$ cat src/rtl/spi_note_receiver.sv
// SPI mode-0 slave that receives 16-bit voice/note frames and releases them to the
// DDS update interface as paced single-cycle strobes through a small frame FIFO.
module spi_note_receiver #(
  parameter int FIFO_DEPTH  = 4,
  parameter int GAP_CYCLES  = 8,
  parameter int SYNC_STAGES = 2
) (
  input  logic                          i_clk,
  input  logic                          i_reset,
  input  logic                          i_spi_sck,
  input  logic                          i_spi_cs_n,
  input  logic                          i_spi_mosi,
  output logic                          o_spi_miso,
  output logic                          o_SPI_flag,
  output logic [6:0]                    o_SPI_midi_note,
  output logic [7:0]                    o_SPI_voice_index,
  output logic [$clog2(FIFO_DEPTH):0]   o_fifo_level,
  output logic                          o_overflow,
  output logic                          o_frame_error
);
  localparam int AW = $clog2(FIFO_DEPTH);
  localparam int LW = AW + 1;
  localparam int GW = (GAP_CYCLES > 1) ? $clog2(GAP_CYCLES) : 1;

  typedef enum logic [1:0] {IDLE, SHIFT, COMMIT, WAIT_CS} state_t;

  // synchronisers, reset to the idle pin levels so reset never fabricates an edge
  logic [SYNC_STAGES-1:0] sck_sync, cs_sync, mosi_sync;
  logic sck_d, cs_d;
  logic sck_s, cs_s, mosi_s;
  logic sck_rise, sck_fall, cs_fall, cs_rise;

  always_ff @(posedge i_clk) begin
    if (i_reset) begin
      sck_sync  <= '0;
      cs_sync   <= '1;
      mosi_sync <= '0;
      sck_d     <= 1'b0;
      cs_d      <= 1'b1;
    end else begin
      sck_sync  <= {sck_sync[SYNC_STAGES-2:0], i_spi_sck};
      cs_sync   <= {cs_sync[SYNC_STAGES-2:0], i_spi_cs_n};
      mosi_sync <= {mosi_sync[SYNC_STAGES-2:0], i_spi_mosi};
      sck_d     <= sck_sync[SYNC_STAGES-1];
      cs_d      <= cs_sync[SYNC_STAGES-1];
    end
  end

  assign sck_s    = sck_sync[SYNC_STAGES-1];
  assign cs_s     = cs_sync[SYNC_STAGES-1];
  assign mosi_s   = mosi_sync[SYNC_STAGES-1];
  assign sck_rise = sck_s & ~sck_d;
  assign sck_fall = ~sck_s & sck_d;
  assign cs_fall  = ~cs_s & cs_d;
  assign cs_rise  = cs_s & ~cs_d;

  state_t      state, state_next;
  logic [4:0]  bit_cnt;
  logic [15:0] shreg;
  logic [7:0]  status;
  logic        abort;
  logic        commit, bad_frame;

  always_ff @(posedge i_clk) begin
    if (i_reset) state <= IDLE;
    else         state <= state_next;
  end

  always_comb begin
    state_next = state;
    abort      = 1'b0;
    if (cs_fall) state_next = SHIFT;
    else begin
      case (state)
        SHIFT: begin
          if (cs_rise) begin
            state_next = IDLE;
            abort      = (bit_cnt != 5'd0);
          end else if (sck_rise && bit_cnt == 5'd15) begin
            state_next = COMMIT;
          end
        end
        COMMIT:  state_next = cs_rise ? IDLE : WAIT_CS;
        WAIT_CS: if (cs_rise) state_next = IDLE;
        default: state_next = IDLE;
      endcase
    end
  end

  assign commit    = (state == COMMIT);
  assign bad_frame = shreg[7];

  // FIFO and pacing
  logic [14:0]   mem [FIFO_DEPTH];
  logic [AW-1:0] wptr, rptr;
  logic [LW-1:0] count;
  logic [GW-1:0] gap;
  logic          full, push, pop;
  logic [14:0]   head;
  logic [7:0]    voice_q;
  logic [6:0]    note_q;
  logic [LW+3:0] level_ext;

  assign full      = (count == LW'(FIFO_DEPTH));
  assign pop       = !i_reset && (count != '0) && (gap == '0);
  assign push      = commit && !bad_frame && (!full || pop);
  assign head      = mem[rptr];
  assign level_ext = {4'b0000, count};

  always_ff @(posedge i_clk) begin
    if (i_reset) begin
      bit_cnt       <= '0;
      shreg         <= '0;
      status        <= '0;
      o_overflow    <= 1'b0;
      o_frame_error <= 1'b0;
    end else begin
      if (cs_fall) begin
        bit_cnt <= '0;
        status  <= {o_overflow, o_frame_error, 2'b00, level_ext[3:0]};
      end else if (state == SHIFT && !cs_rise) begin
        if (sck_rise) begin
          shreg   <= {shreg[14:0], mosi_s};
          bit_cnt <= bit_cnt + 5'd1;
        end
        if (sck_fall && bit_cnt != 5'd0 && bit_cnt < 5'd8)
          status <= {status[6:0], 1'b0};
      end
      if (abort || (commit && bad_frame)) o_frame_error <= 1'b1;
      if (commit && !bad_frame && full && !pop) o_overflow <= 1'b1;
    end
  end

  always_ff @(posedge i_clk) begin
    if (push) mem[wptr] <= {shreg[15:8], shreg[6:0]};
  end

  always_ff @(posedge i_clk) begin
    if (i_reset) begin
      wptr    <= '0;
      rptr    <= '0;
      count   <= '0;
      gap     <= '0;
      voice_q <= '0;
      note_q  <= '0;
    end else begin
      if (push) wptr <= wptr + 1'b1;
      if (pop) begin
        rptr    <= rptr + 1'b1;
        voice_q <= head[14:7];
        note_q  <= head[6:0];
        gap     <= GW'(GAP_CYCLES - 1);
      end else if (gap != '0) begin
        gap <= gap - 1'b1;
      end
      count <= count + LW'(push) - LW'(pop);
    end
  end

  // the strobe and its payload appear in the pop cycle; payload then holds
  assign o_SPI_flag        = pop;
  assign o_SPI_voice_index = pop ? head[14:7] : voice_q;
  assign o_SPI_midi_note   = pop ? head[6:0] : note_q;
  assign o_fifo_level      = count;
  assign o_spi_miso        = (state == SHIFT && bit_cnt < 5'd8) ? status[7] : 1'b0;
endmodule

$ cat config.mk
export PLATFORM = ihp-sg13g2
export DESIGN_NAME = spi_note_receiver
export DESIGN_NICKNAME = d
export VERILOG_FILES = /design/src/rtl/spi_note_receiver.sv
export SDC_FILE = /design/constraint.sdc
export NUM_CORES = 1
export LEC_CHECK = 0
export ABC_AREA = 1
export BUFFER_PORTS_ARGS = -buffer_cell sg13g2_buf_2
export CAP_MARGIN = 20
export CORE_MARGIN = 22
export CORE_UTILIZATION = 60
export DETAILED_ROUTE_END_ITERATION = 8
export PLACE_DENSITY = 0.89
export SETUP_SLACK_MARGIN = 0.3
export SLEW_MARGIN = 40
export SYNTH_ARGS = -nofsm -noshare
export SYNTH_HDL_FRONTEND = slang
export SYNTH_SLANG_ARGS = --single-unit
$ cat constraint.sdc
create_clock -name i_clk -period 1.5 [get_ports i_clk]
set_input_delay 0.075 -clock i_clk [delete_from_list [all_inputs] [get_ports i_clk]]
set_output_delay 0.075 -clock i_clk [all_outputs]
set_load 0.05 [all_outputs]
# Word level (Yosys, flattened, before mapping)
# Memories as Yosys holds them, arrays and structs flattened. A register that Yosys moved wholly into a read port is not among the register bits.
# Cells that the tools add are included.
[classes]
n_addsub = 6
n_mul = 0
n_div = 0
order_cmp = 1
n_eq_ne = 9
shift = 0
mux = 21
n_bitwise = 9
reduce_logical = 33
[op_table]
columns = ["operator", "n"]
rows = [
  ["8-bit two-way mux", 4],
  ["1-bit logical AND", 12],
  ["2-bit two-way mux", 6],
  ["2-bit AND reduction", 5],
  ["1-bit two-way mux", 7],
  ["7-bit two-way mux", 1],
  ["3-bit two-way mux", 2],
  ["3-bit inequality test, second input constant", 2],
  ["2-bit case mux with 3 select lines", 1],
  ["2-bit nonzero test", 3],
  ["3-bit nonzero test", 2],
  ["5-bit by 1-bit adder with 5-bit output, second input constant", 1],
  ["5-bit by 4-bit equality test with 1-bit output, second input constant", 1],
  ["1-bit logical NOT", 5],
  ["5-bit by 4-bit < comparator with 1-bit output, second input constant", 1],
  ["1-bit inverter", 5],
  ["5-bit nonzero test", 1],
  ["2-bit by 1-bit adder with 2-bit output, second input constant", 2],
  ["1-bit bitwise AND", 4],
  ["2-bit equality test, second input constant", 2],
  ["4-bit inequality test, second input constant", 1],
  ["3-bit by 1-bit adder with 3-bit output", 1],
  ["3-bit equality test, second input constant", 1],
  ["3-bit logical NOT", 1],
  ["7 further kinds", 8],
]
[totals]
register_bits = 66
latch_bits = 0
ramBits = 60
mem_bits_ro = 0
inputBits = 5
output_inout_bits = 22
mem_count = 1
[memory_table]
columns = ["memory", "depth", "width", "rd", "rd_clocked_by_memory_dff", "wr", "line_no", "rtl"]
rows = [
  ["mem", 4, 15, 1, 1, 1, "94", "logic [14:0] mem [FIFO_DEPTH];"],
]

# Depth between registers and ports, before layout
# Gate-level depths: netlist of the first run.
[depth]
depth_word = 7
mapped_depth = 11
mapped_depth_nobuf = 11

# Worst setup path after synthesis of the first run
# Ideal clock, no wire load.
[synth_timing]
path_type = "register -> output"
startpoint = "reg count[2], in the netlist o_fifo_level[2]"
endpoint = "out o_SPI_voice_index[0]"
arrival_time_ps = 1171
required_ps = 1425
setup_slack_ps = 254
stages_incl_launch_ff = 9
path_buffers = 2
cell_sequence = "dfrbpq_1 > inv_1 > nand2_2 > nand2_1 > nor2_1 > buf_2 > buf_2 > nand2_1 > nand2_1"
[synth_between]
elab_chain_cells = 4
[synth_rtl]
columns = ["element", "line_no", "rtl"]
rows = [
  ["start: declaration", "96", "logic [LW-1:0] count;"],
  ["start signal: assignment", "156", "count <= count + LW'(push) - LW'(pop);"],
  ["3-bit nonzero test", "105", "assign pop = !i_reset && (count != '0) && (gap == '0);"],
  ["1-bit logical AND (2 in a row)", "105", ""],
  ["via o_SPI_flag", "14", "output logic o_SPI_flag,"],
  ["8-bit two-way mux", "n/a", ""],
  ["end: declaration", "16", "output logic [7:0] o_SPI_voice_index,"],
]
# The timed path passes the listed nets, and every way through them passes these cells.

# Worst setup path after layout of the first run
[layout_timing]
startpoint = "reg gap[2]"
endpoint = "mem mem[2][9]"
[layout_between]
elab_chain_cells = 6
[layout_rtl]
columns = ["element", "line_no", "rtl"]
rows = [
  ["start: declaration", "97", "logic [GW-1:0] gap;"],
  ["start signal: assignment", "152", "gap <= GW'(GAP_CYCLES - 1);"],
  ["start signal: assignment", "154", "gap <= gap - 1'b1;"],
  ["3-bit logical NOT", "105", ""],
  ["1-bit logical AND", "105", ""],
  ["1-bit logical OR", "106", "assign push = commit && !bad_frame && (!full || pop);"],
  ["1-bit logical AND", "106", ""],
  ["1-bit two-way mux", "135", "if (push) mem[wptr] <= {shreg[15:8], shreg[6:0]};"],
  ["1-bit two-way mux (not written as such)", "135", ""],
  ["end: declaration", "94", ""],
]
# No other way between the ends.

==> results of run 1 <==
[sequential cells by signal, summed over array words and instances, names as in the netlist, 2 cells and up, named ones only]
| register | cells |
|---|---|
| rptr | 2 |
| o_fifo_level | 3 |
| wptr | 2 |
| voice_q | 8 |
| shreg | 16 |
| note_q | 7 |
| gap | 3 |
| bit_cnt | 5 |
| status | 8 |
| cs_sync | 2 |
| mosi_sync | 2 |
| sck_sync | 2 |
| mem | 60 |
| state | 2 |
[Yosys cell counts]
cell type | number | area, um^2
buf_16 | 1 | 45.36
buf_1 | 16 | 116.1
xor2_1 | 1 | 14.52
o21ai_1 | 129 | 1170
inv_1 | 51 | 277.6
inv_8 | 2 | 36.29
nor3_2 | 2 | 32.66
inv_2 | 5 | 36.29
a21oi_2 | 1 | 14.52
nand2_2 | 23 | 250.4
buf_4 | 7 | 101.6
a22oi_1 | 1 | 10.85
buf_8 | 4 | 94.35
xnor2_1 | 3 | 43.55
nand2_1 | 104 | 754.8
nand2b_1 | 3 | 27.22
nor2_2 | 3 | 32.66
tiehi | 1 | 7.258
dfrbpq_1 | 128 | 6271
nor3_1 | 12 | 108.9
buf_2 | 9 | 81.65
nor2b_2 | 1 | 12.70
nor2_1 | 42 | 304.8
a21oi_1 | 63 | 571.5
nand4_1 | 2 | 21.77
inv_4 | 1 | 10.89
and2_1 | 2 | 18.14
nor2b_1 | 8 | 72.58
nand3_1 | 15 | 136.1
[cells by family after synthesis]
| family | count (synthesis) | synth area share |
|---|---|---|
| buf+inv | 96 | 0.07495 |
| compound gates | 194 | 0.1655 |
| flops | 128 | 0.5874 |
| other cells | 1 | 0.0006798 |
| simple gates | 217 | 0.1660 |
| xor+xnor | 4 | 0.005438 |
[power by group]
| group | total [mW] | internal [mW] | switching (mW) |
|---|---|---|---|
| Combinational | 2.20 | 0.954 | 1.24 |
| Clock | 2.89 | 1.60 | 1.29 |
| Sequential | 4.94 | 4.82 | 0.115 |
| Total | 10.0 | 7.37 | 2.65 |
[stage by stage]
step | setup slack [ns] | power (mW) | hold WS, ns
6_report | -0.2058 | 10.03 | 0.08353
5_1_grt | -0.2106 | 10.13 | 0.06705
4_1_cts | 0.05133 | 8.881 | 0.01928
3_5_place_dp | 0.03934 | 5.968 | 0.2345
3_3_place_gp | 0.1681 | 5.908 | 0.2292
2_1_floorplan | 0.3114 | 5.683 | 0.1651
[tightest hold or removal path, cell delays in order]
cell and delay (ns):
buf_2 0.13, nor2_1 0.16, o21ai_1 0.07, a21oi_1 0.04
[what timing repair did]
item                                   4_1_cts  5_1_grt
setup endpoints to repair                   90      113
cloned                                       0        0
hold buffers                                 4        0
setup buffers                               43       61
resized for setup                          155      132
pin swaps                                   22       53
endpoints found under the hold margin        4        0
[metal layers]
metal / vias up / global-route usage / part of all wire / routed length, um
Metal2: 3446 / 0.3583 / 0.40 / 16650
Metal5: - / 0 / 0.014 / 572
Metal4: 104 / 0.03058 / 0.21 / 8817
Metal1: 2743 / - / - / -
Metal3: 977 / 0.1645 / 0.38 / 15970
[cell type report]
type / count / area (um^2)
timing repair buffer: 190 / 3181
fill: 319 / 1961
sequential: 128 / 6292
clock buffer: 50 / 863.7
multi-input combinational: 415 / 3977
inverter: 59 / 386.5
tie: 128 / 929.0
[final timing paths]
kind | start | to | slack [ns] | cells after the start
min | i_reset | status[5]$_SDFFE_PP0P_ | 0.08 | 4
max | gap[2]$_SDFFE_PP0P_ | mem[2][9]$_DFFE_PP_ | -0.21 | 10
max reg2reg | gap[2]$_SDFFE_PP0P_ | mem[2][9]$_DFFE_PP_ | -0.21 | 10
min reg2reg | sck_sync[0]$_SDFF_PP0_ | sck_sync[1]$_SDFF_PP0_ | 0.26 | 1
==> results.yml, run 1 <==
drt:
  drc: 0
  ant_nets: 0
  routed_via_density: 7.495
  drtPass1Iterations: 5
  vias: 7270
  wirelength_um: 42010
  routedWlPerCell_um: 43.31
  initialDrtViolationCount: 1127
setup_path:
  cp_cell_sequence: "nor3_2, nand3_1, buf_1, buf_2, a21oi_2, buf_2, nand3_1, buf_8, buf_16, o21ai_1"
  worstPathMaxFanout: 6
  path_class: "reg2reg"
  cp.arrival_ns: 1.97
  cp-start-kind: "register"
  cp-end-kind: "register"
  critPathSlowestCell: "dfrbpq_2"
  max_stage_delay_ns: 0.21
  cp_data_required_time_ns: 1.76
  crit_family: "buffers and inverters"
  cp.buffers_inverters: 5
finish:
  layout_commonest_cell: "o21ai_1"
  stdcell_count: 970
  utilization: 0.8885
  stdcell_area_um2: 15630
  diodes: 0
  area_delta_synth_final_pct: 46.40
  final_cell_mix: "o21ai_1, tiehi, dfrbpq_1, nand2_2, buf_1"
  layout-drive-gt1-share: 0.3031
  fin_nets: 976
run_status:
  status: "finished with violations"
  violations: "max-fanout violations, negative setup slack"
yosys:
  avgSynthCellArea_um2: 16.68
  syn_area_um2: 10680
  yosys_warnings: 1
  ys_types: 29
  ys_seq_area_frac: 0.5874
  ys_seq_elements: 128
  synth_cells: 640
timing:
  fmax_ghz: 0.5862
  rsz0062_at_grt: "yes"
  drv_fanout: 1
  worst_slack_ns: -0.2058
  period_share: 1.137
  slew_headroom: 0.8826
  fin_setup_tns_ns: -4.594
  finalSetupViolCount: 69
  tightest_slew_ns: 0.2943
  maxSlewViolCount: 0
  min_period_ns: 1.706
  fin_worst_skew_ns: 0.02548
  hold_violations: 0
place:
  dpl.cell_count: 812
  dp_hpwl_um: 14030
  portBuffers: 26
  place.gp.congestion: 0.4691
  placed_area_um2: 11870
global_route:
  grt_max_degree: 17
  grt_first_pass_wirelength_um: 45840
  track_usage: 0.1313
  grt_pass1_vias: 5992
  overflow: 0
  antenna_found_initial: 0
clock_tree:
  tritoncts_num_sinks: 128
  cts_buffer_depth: 3
  clkTransAtPathRegs_ns: 0.04
  clk_latency_ns: 0.45
  cts.htree.levels: 5
  cts-root-buf: "buf_4"
  cts_buffers: 49
  cts_tree: "built"
floorplanning:
  dieArea_um2: 31470
  core_um2: 17590
  start_util: 0.6069
  io_pins: 27
  n_tap_cell: 0
  die_h_um: 177.4
  die_w_um: 177.4
  rows: 35
hold_path:
  min_path_type: "in2reg"
power_and_ir_drop:
  power.density_nw_per_um2: 641.6
  p_leak_nw: 317.7
  peakVddDrop_mv: 11.30
job:
  drv_cap: 0
No activity file was read; power rests on OpenSTA's default activity.
==> run 2, diff against run 1 <==
Settings changed: CORE_UTILIZATION 60 to 61, CTS_BUF_LIST set to sg13g2_buf_8, PLACE_DENSITY 0.89 to 0.9.
==> run 2 against run 1 <==
Net effect: the flow still finishes with violations (max-fanout violations, negative setup slack); sequential share of layout area about the same; clock skew decreased by 0.0071 ns; non-clock buffer count decreased by 3; largest power group unchanged.
==> results.yml, run 2 (synthesis gave the netlist of run 1 again) <==
floorplanning:
  die_w_um: 176.3
  start_util: 0.6293
  n_tap_cell: 0
  rows: 34
  core_um2: 16960
  io_pins: 27
  die_h_um: 176.3
  dieArea_um2: 31080
finish:
  multi_input_area_um2: 3950
  num-fill-cells: 281
  final_cell_mix: "o21ai_1, tiehi, dfrbpq_1, buf_8, buf_1"
  area_delta_synth_final_pct: 46.33
  fin_nets: 973
  stdcell_count: 968
  layout-drive-gt1-share: 0.2975
  reg_top3: "mem: 60 flops, shreg: 16 flops"
  seq_area_um2: 6291
  largest_reg_flops: 60
  top_register: "mem"
  diodes: 0
  layout_commonest_cell: "o21ai_1"
  utilization: 0.9209
  stdcell_area_um2: 15620
timing:
  fmax_ghz: 0.6594
  maxSlewViolCount: 0
  holdWs_ns: 0.2013
  period_share: 1.011
  fin_worst_skew_ns: 0.01839
  rsz0062_at_grt: "yes"
  min_period_ns: 1.516
  drv_fanout: 1
  slew_headroom: 0.8942
  worst_slack_ns: -0.01648
  hold_violations: 0
  finalSetupViolCount: 2
  tightest_slew_ns: 0.2654
setup_path:
  path_class: "reg2reg"
  cp.buffers_inverters: 5
  worstPathMaxFanout: 8
  cp_cell_sequence: "inv_8, nor3_2, inv_2, a21oi_2, buf_1, nand3_1, buf_8, buf_16, o21ai_1"
  cp_data_required_time_ns: 1.64
  max_stage_delay_ns: 0.23
  cp-start-kind: "register"
  crit_start: "state[1]$_SDFFE_PP0P_"
  cp.arrival_ns: 1.66
  critPathSlowestCell: "dfrbpq_2"
  reg2reg_from: "state[1]$_SDFFE_PP0P_"
  crit_family: "buffers and inverters"
  cp-end-kind: "register"
power_and_ir_drop:
  peakVddDrop_mv: 11.52
  p_seq_frac: 0.451
  internal-power_mw: 8.193
  clkPwrFrac: 0.351
  p_leak_nw: 280.6
  combPwrFrac: 0.198
  power_switching_mw: 2.767
  swShare: 0.2525
  power.density_nw_per_um2: 701.6
drt:
  vias: 7213
  routedWlPerCell_um: 43.08
  initialDrtViolationCount: 887
  ant_nets: 0
  drc: 0
  routed-wl-metal4_um: 9519
  drtPass1Iterations: 5
  route.metal3.wl_um: 14990
  dr.max_layer_used: "Metal5"
  routed_via_density: 7.451
  wirelength_um: 41700
  wl_metal2_um: 16740
clock_tree:
  cts.htree.levels: 5
  cts_tree: "built"
  clkTransAtPathRegs_ns: 0.03
  clk_latency_ns: 0.31
  cts_buffers: 49
  cts-root-buf: "buf_8"
  tritoncts_num_sinks: 128
  cts_buffer_depth: 3
place:
  dpl.cell_count: 809
  place.gp.congestion: 0.4705
  portBuffers: 26
  placed_area_um2: 11830
  dp_hpwl_um: 14040
  dp_slack_ns: 0.1585
run_status:
  violations: "max-fanout violations, negative setup slack"
  status: "finished with violations"
hold_path:
  min_from: "i_reset"
  min_path_type: "in2reg"
job:
  drv_cap: 0
global_route:
  grt_max_degree: 17
  track_usage: 0.1411
  grt_pass1_vias: 6135
  grt_first_pass_wirelength_um: 48140
  overflow: 0
  antenna_found_initial: 0
==> run 2: cell types whose count changed in the layout (fill, tap and decap cells not counted), sizes merged <==
| cell | previous run | this run |
|---|---|---|
| buf | 236 | 233 |
| dlygate4sd3 | 4 | 3 |
| inv | 59 | 61 |
==> run 2: worst register-to-register path: cells and delay by family (launching register included) <==
kind | cells | stage delay [ns]
buffers and inverters | 5 | 0.51
AOI/OAI and AO/OA | 2 | 0.30
DFF | 1 | 0.23
and+or+nand+nor | 2 | 0.32
==> run 2: routing by layer <==
layer / vias up / global-route usage
Metal4: 79 / 0.04073
Metal2: 3381 / 0.3787
Metal5: - / 0
Metal3: 1017 / 0.1752
Metal1: 2736 / -
==> run 2: final timing paths <==
check	end	slack, ns	depth (start not counted)
hold reg to reg	cs_sync[1]$_SDFF_PP1_	0.27	1
setup / recovery	mem[0][4]$_DFFE_PP_	-0.02	9
hold / removal	bit_cnt[2]$_SDFFE_PP0P_	0.20	4
setup reg to reg	mem[0][4]$_DFFE_PP_	-0.02	9
==> run 2: timing repair <==
item                                    4_1_cts  5_1_grt
resized for setup                           175      111
hold buffers                                  3        0
pin swaps                                    33       45
endpoints found under the setup margin       90      118
setup buffers                                58       47
gates cloned                                  0        0
endpoints found under the hold margin         3        0
==> run 2: power groups by stage <==
stage | sequential [mW] | combinational (mW) | clock, mW
2_1_floorplan | 4.96 | 0.720 | 0
3_3_place_gp | 4.93 | 0.974 | 0
3_5_place_dp | 4.94 | 1.01 | 0
4_1_cts | 4.91 | 1.58 | 3.51
5_1_grt | 4.95 | 2.23 | 3.94
6_report | 4.94 | 2.17 | 3.85
==> run 2: cell type report <==
cell class,count,area share
tie,128,0.05947
timing repair buffer,187,0.1849
clock inverter,2,0.0006969
inverter,59,0.02544
multi-input combinational,415,0.2528
clock buffer,49,0.07398
sequential,128,0.4027
==> run 2: through the flow <==
stage	setup TNS (ns)	power, mW
global route	-0.4930	11.12
finish	-0.02382	10.96
CTS	0	10.01
detailed placement	0	5.957
floorplan	0	5.683
global placement	0	5.907
==> run 3, diff against run 2 <==
Clock period 1.5 ns to 1.7 ns, I/O delays scaled along.
==> run 3 against run 2 <==
Net effect: the run ends with max-fanout violations unresolved; die area is the same; via count down 20%; routed wire length down 38%; non-clock buffer count fell by 80; sequential cell count stayed put; clock skew fell by 0.0061 ns; critical path type unchanged; first-iteration DRC count decreased by 38%.
==> results.yml, run 3 (synthesis gave the netlist of run 1 again) <==
setup_path:
  path_class: "reg2reg"
  cp.arrival_ns: 1.61
  cp-start-kind: "register"
  worstPathMaxFanout: 6
  cp-end-kind: "register"
  cp_data_required_time_ns: 1.85
global_route:
  antenna_found_initial: 0
  globalRoute.busiestLayer: "Metal2"
  grt_first_pass_wirelength_um: 33190
  grt_pass1_vias: 5054
  grt.metal2_usage: 0.2559
  overflow: 0
  metal4_usage: 0.002482
  grt_max_degree: 17
  grt_use_metal3: 0.1251
  track_usage: 0.09183
power_and_ir_drop:
  combPwrFrac: 0.146
  clkPwrFrac: 0.360
  p_seq_frac: 0.493
  power_switching_mw: 1.946
  internal-power_mw: 6.869
  peakVddDrop_mv: 13.37
  p_leak_nw: 331.2
  swShare: 0.2207
  power.density_nw_per_um2: 643.4
clock_tree:
  cts_buffer_depth: 3
  cts.htree.levels: 5
  tritoncts_num_sinks: 128
  cts_tree: "built"
  clk_latency_ns: 0.30
  clkTransAtPathRegs_ns: 0.03
  cts_buffers: 49
  cts-root-buf: "buf_8"
timing:
  maxSlewViolCount: 0
  fmax_ghz: 0.6845
  period_share: 0.8594
  fin_setup_tns_ns: 0
  tightest_slew_ns: 0.2567
  fin_worst_skew_ns: 0.01224
  finalSetupViolCount: 0
  hold_violations: 0
  min_period_ns: 1.461
  rsz0062_at_grt: "yes"
  worst_slack_ns: 0.2391
  slew_headroom: 0.8976
  drv_fanout: 1
job:
  drv_cap: 0
floorplanning:
  die_w_um: 176.3
  start_util: 0.6293
  io_pins: 27
  dieArea_um2: 31080
  core_um2: 16960
  die_h_um: 176.3
  n_tap_cell: 0
  rows: 34
finish:
  largest_reg_flops: 60
  final_cell_mix: "o21ai_1, tiehi, dfrbpq_1, nand2_1, buf_8"
  diodes: 0
  layout-drive-gt1-share: 0.1953
  layout_commonest_cell: "o21ai_1"
  fin_nets: 893
  reg_top3: "mem: 60 flops, shreg: 16 flops"
  area_delta_synth_final_pct: 28.33
  top_register: "mem"
  num-fill-cells: 536
drt:
  routed_via_density: 6.509
  drc: 0
  routedWlPerCell_um: 29.36
  ant_nets: 0
  wirelength_um: 26020
  vias: 5767
  drtPass1Iterations: 5
  initialDrtViolationCount: 548
place:
  dp_hpwl_um: 13970
  dp_slack_ns: 0.2451
  portBuffers: 26
  place.gp.congestion: 0.4667
hold_path:
  min_path_type: "in2reg"
run_status:
  status: "finished with violations"
  violations: "max-fanout violations"
-- run 3: cell count changes in the layout (fill, tap and decap cells not counted), sizes merged --
cell,change
inv,-2
buf,-80
-- run 3: power by group through the flow --
stage | Sequential [mW] | Combinational [mW] | Clock (mW)
after floorplan | 4.38 | 0.631 | 0
after global placement | 4.35 | 0.838 | 0
after detailed placement | 4.36 | 0.875 | 0
after CTS | 4.33 | 0.966 | 3.10
after global routing | 4.36 | 1.37 | 3.28
final | 4.35 | 1.29 | 3.18
-- run 3: area by class of cell --
type / count / area [um^2] / area share
multi-input cells: 415 / 3707 / 0.2706
tie cells: 128 / 929.0 / 0.06781
clock buffers: 49 / 1156 / 0.08436
repair buffers: 107 / 1254 / 0.09151
inverters: 59 / 372.0 / 0.02715
flip-flops and latches: 128 / 6283 / 0.4586
-- run 3: what timing repair did --
item | 4_1_cts | 5_1_grt
hold endpoints to repair | 3 | 0
resized for setup | 27 | 76
setup endpoints to repair | 26 | 47
hold buffers | 3 | 0
setup buffers | 8 | 21
pin swaps | 4 | 16
-- run 3: per-stage QoR --
step                      hold WS (ns)  utilization  instance area (um^2)  cells  power, mW
final                          0.02220       0.8076                 13700    886      8.815
after CTS                      0.01489       0.7745                 13140    865      8.398
after global routing          0.005399       0.8076                 13700    886      9.001
after floorplan                 0.1751            -                 11600    767      5.007
after detailed placement        0.2504       0.6937                 11770    805      5.236
after global placement          0.2409       0.6937                 11770    805      5.188
-- run 3: path summary, 6_finish.rpt --
path                             endpoint  slack (ns)  cells after the start                     from
setup / recovery     mem[1][14]$_DFFE_PP_        0.24                      9      gap[2]$_SDFFE_PP0P_
hold / removal       wptr[1]$_SDFFE_PP0P_        0.02                      4                  i_reset
setup reg to reg     mem[1][14]$_DFFE_PP_        0.24                      9      gap[2]$_SDFFE_PP0P_
hold reg to reg   mosi_sync[1]$_SDFF_PP0_        0.27                      1  mosi_sync[0]$_SDFF_PP0_
-- run 3: critical path: stages (launching register included) --
cell and delay (ns):
dfrbpq_1 0.19, nor3_2 0.13, nand3_1 0.15, a21oi_2 0.16, nand2_2 0.11, inv_4 0.05
nand2_2 0.08, buf_1 0.12, buf_1 0.14, o21ai_1 0.16
-- run 3: routing by layer --
metal	vias to the layer above	routed length, um
Metal5	-	67
Metal4	14	3978
Metal3	518	8787
Metal2	2658	13180
Metal1	2577	-
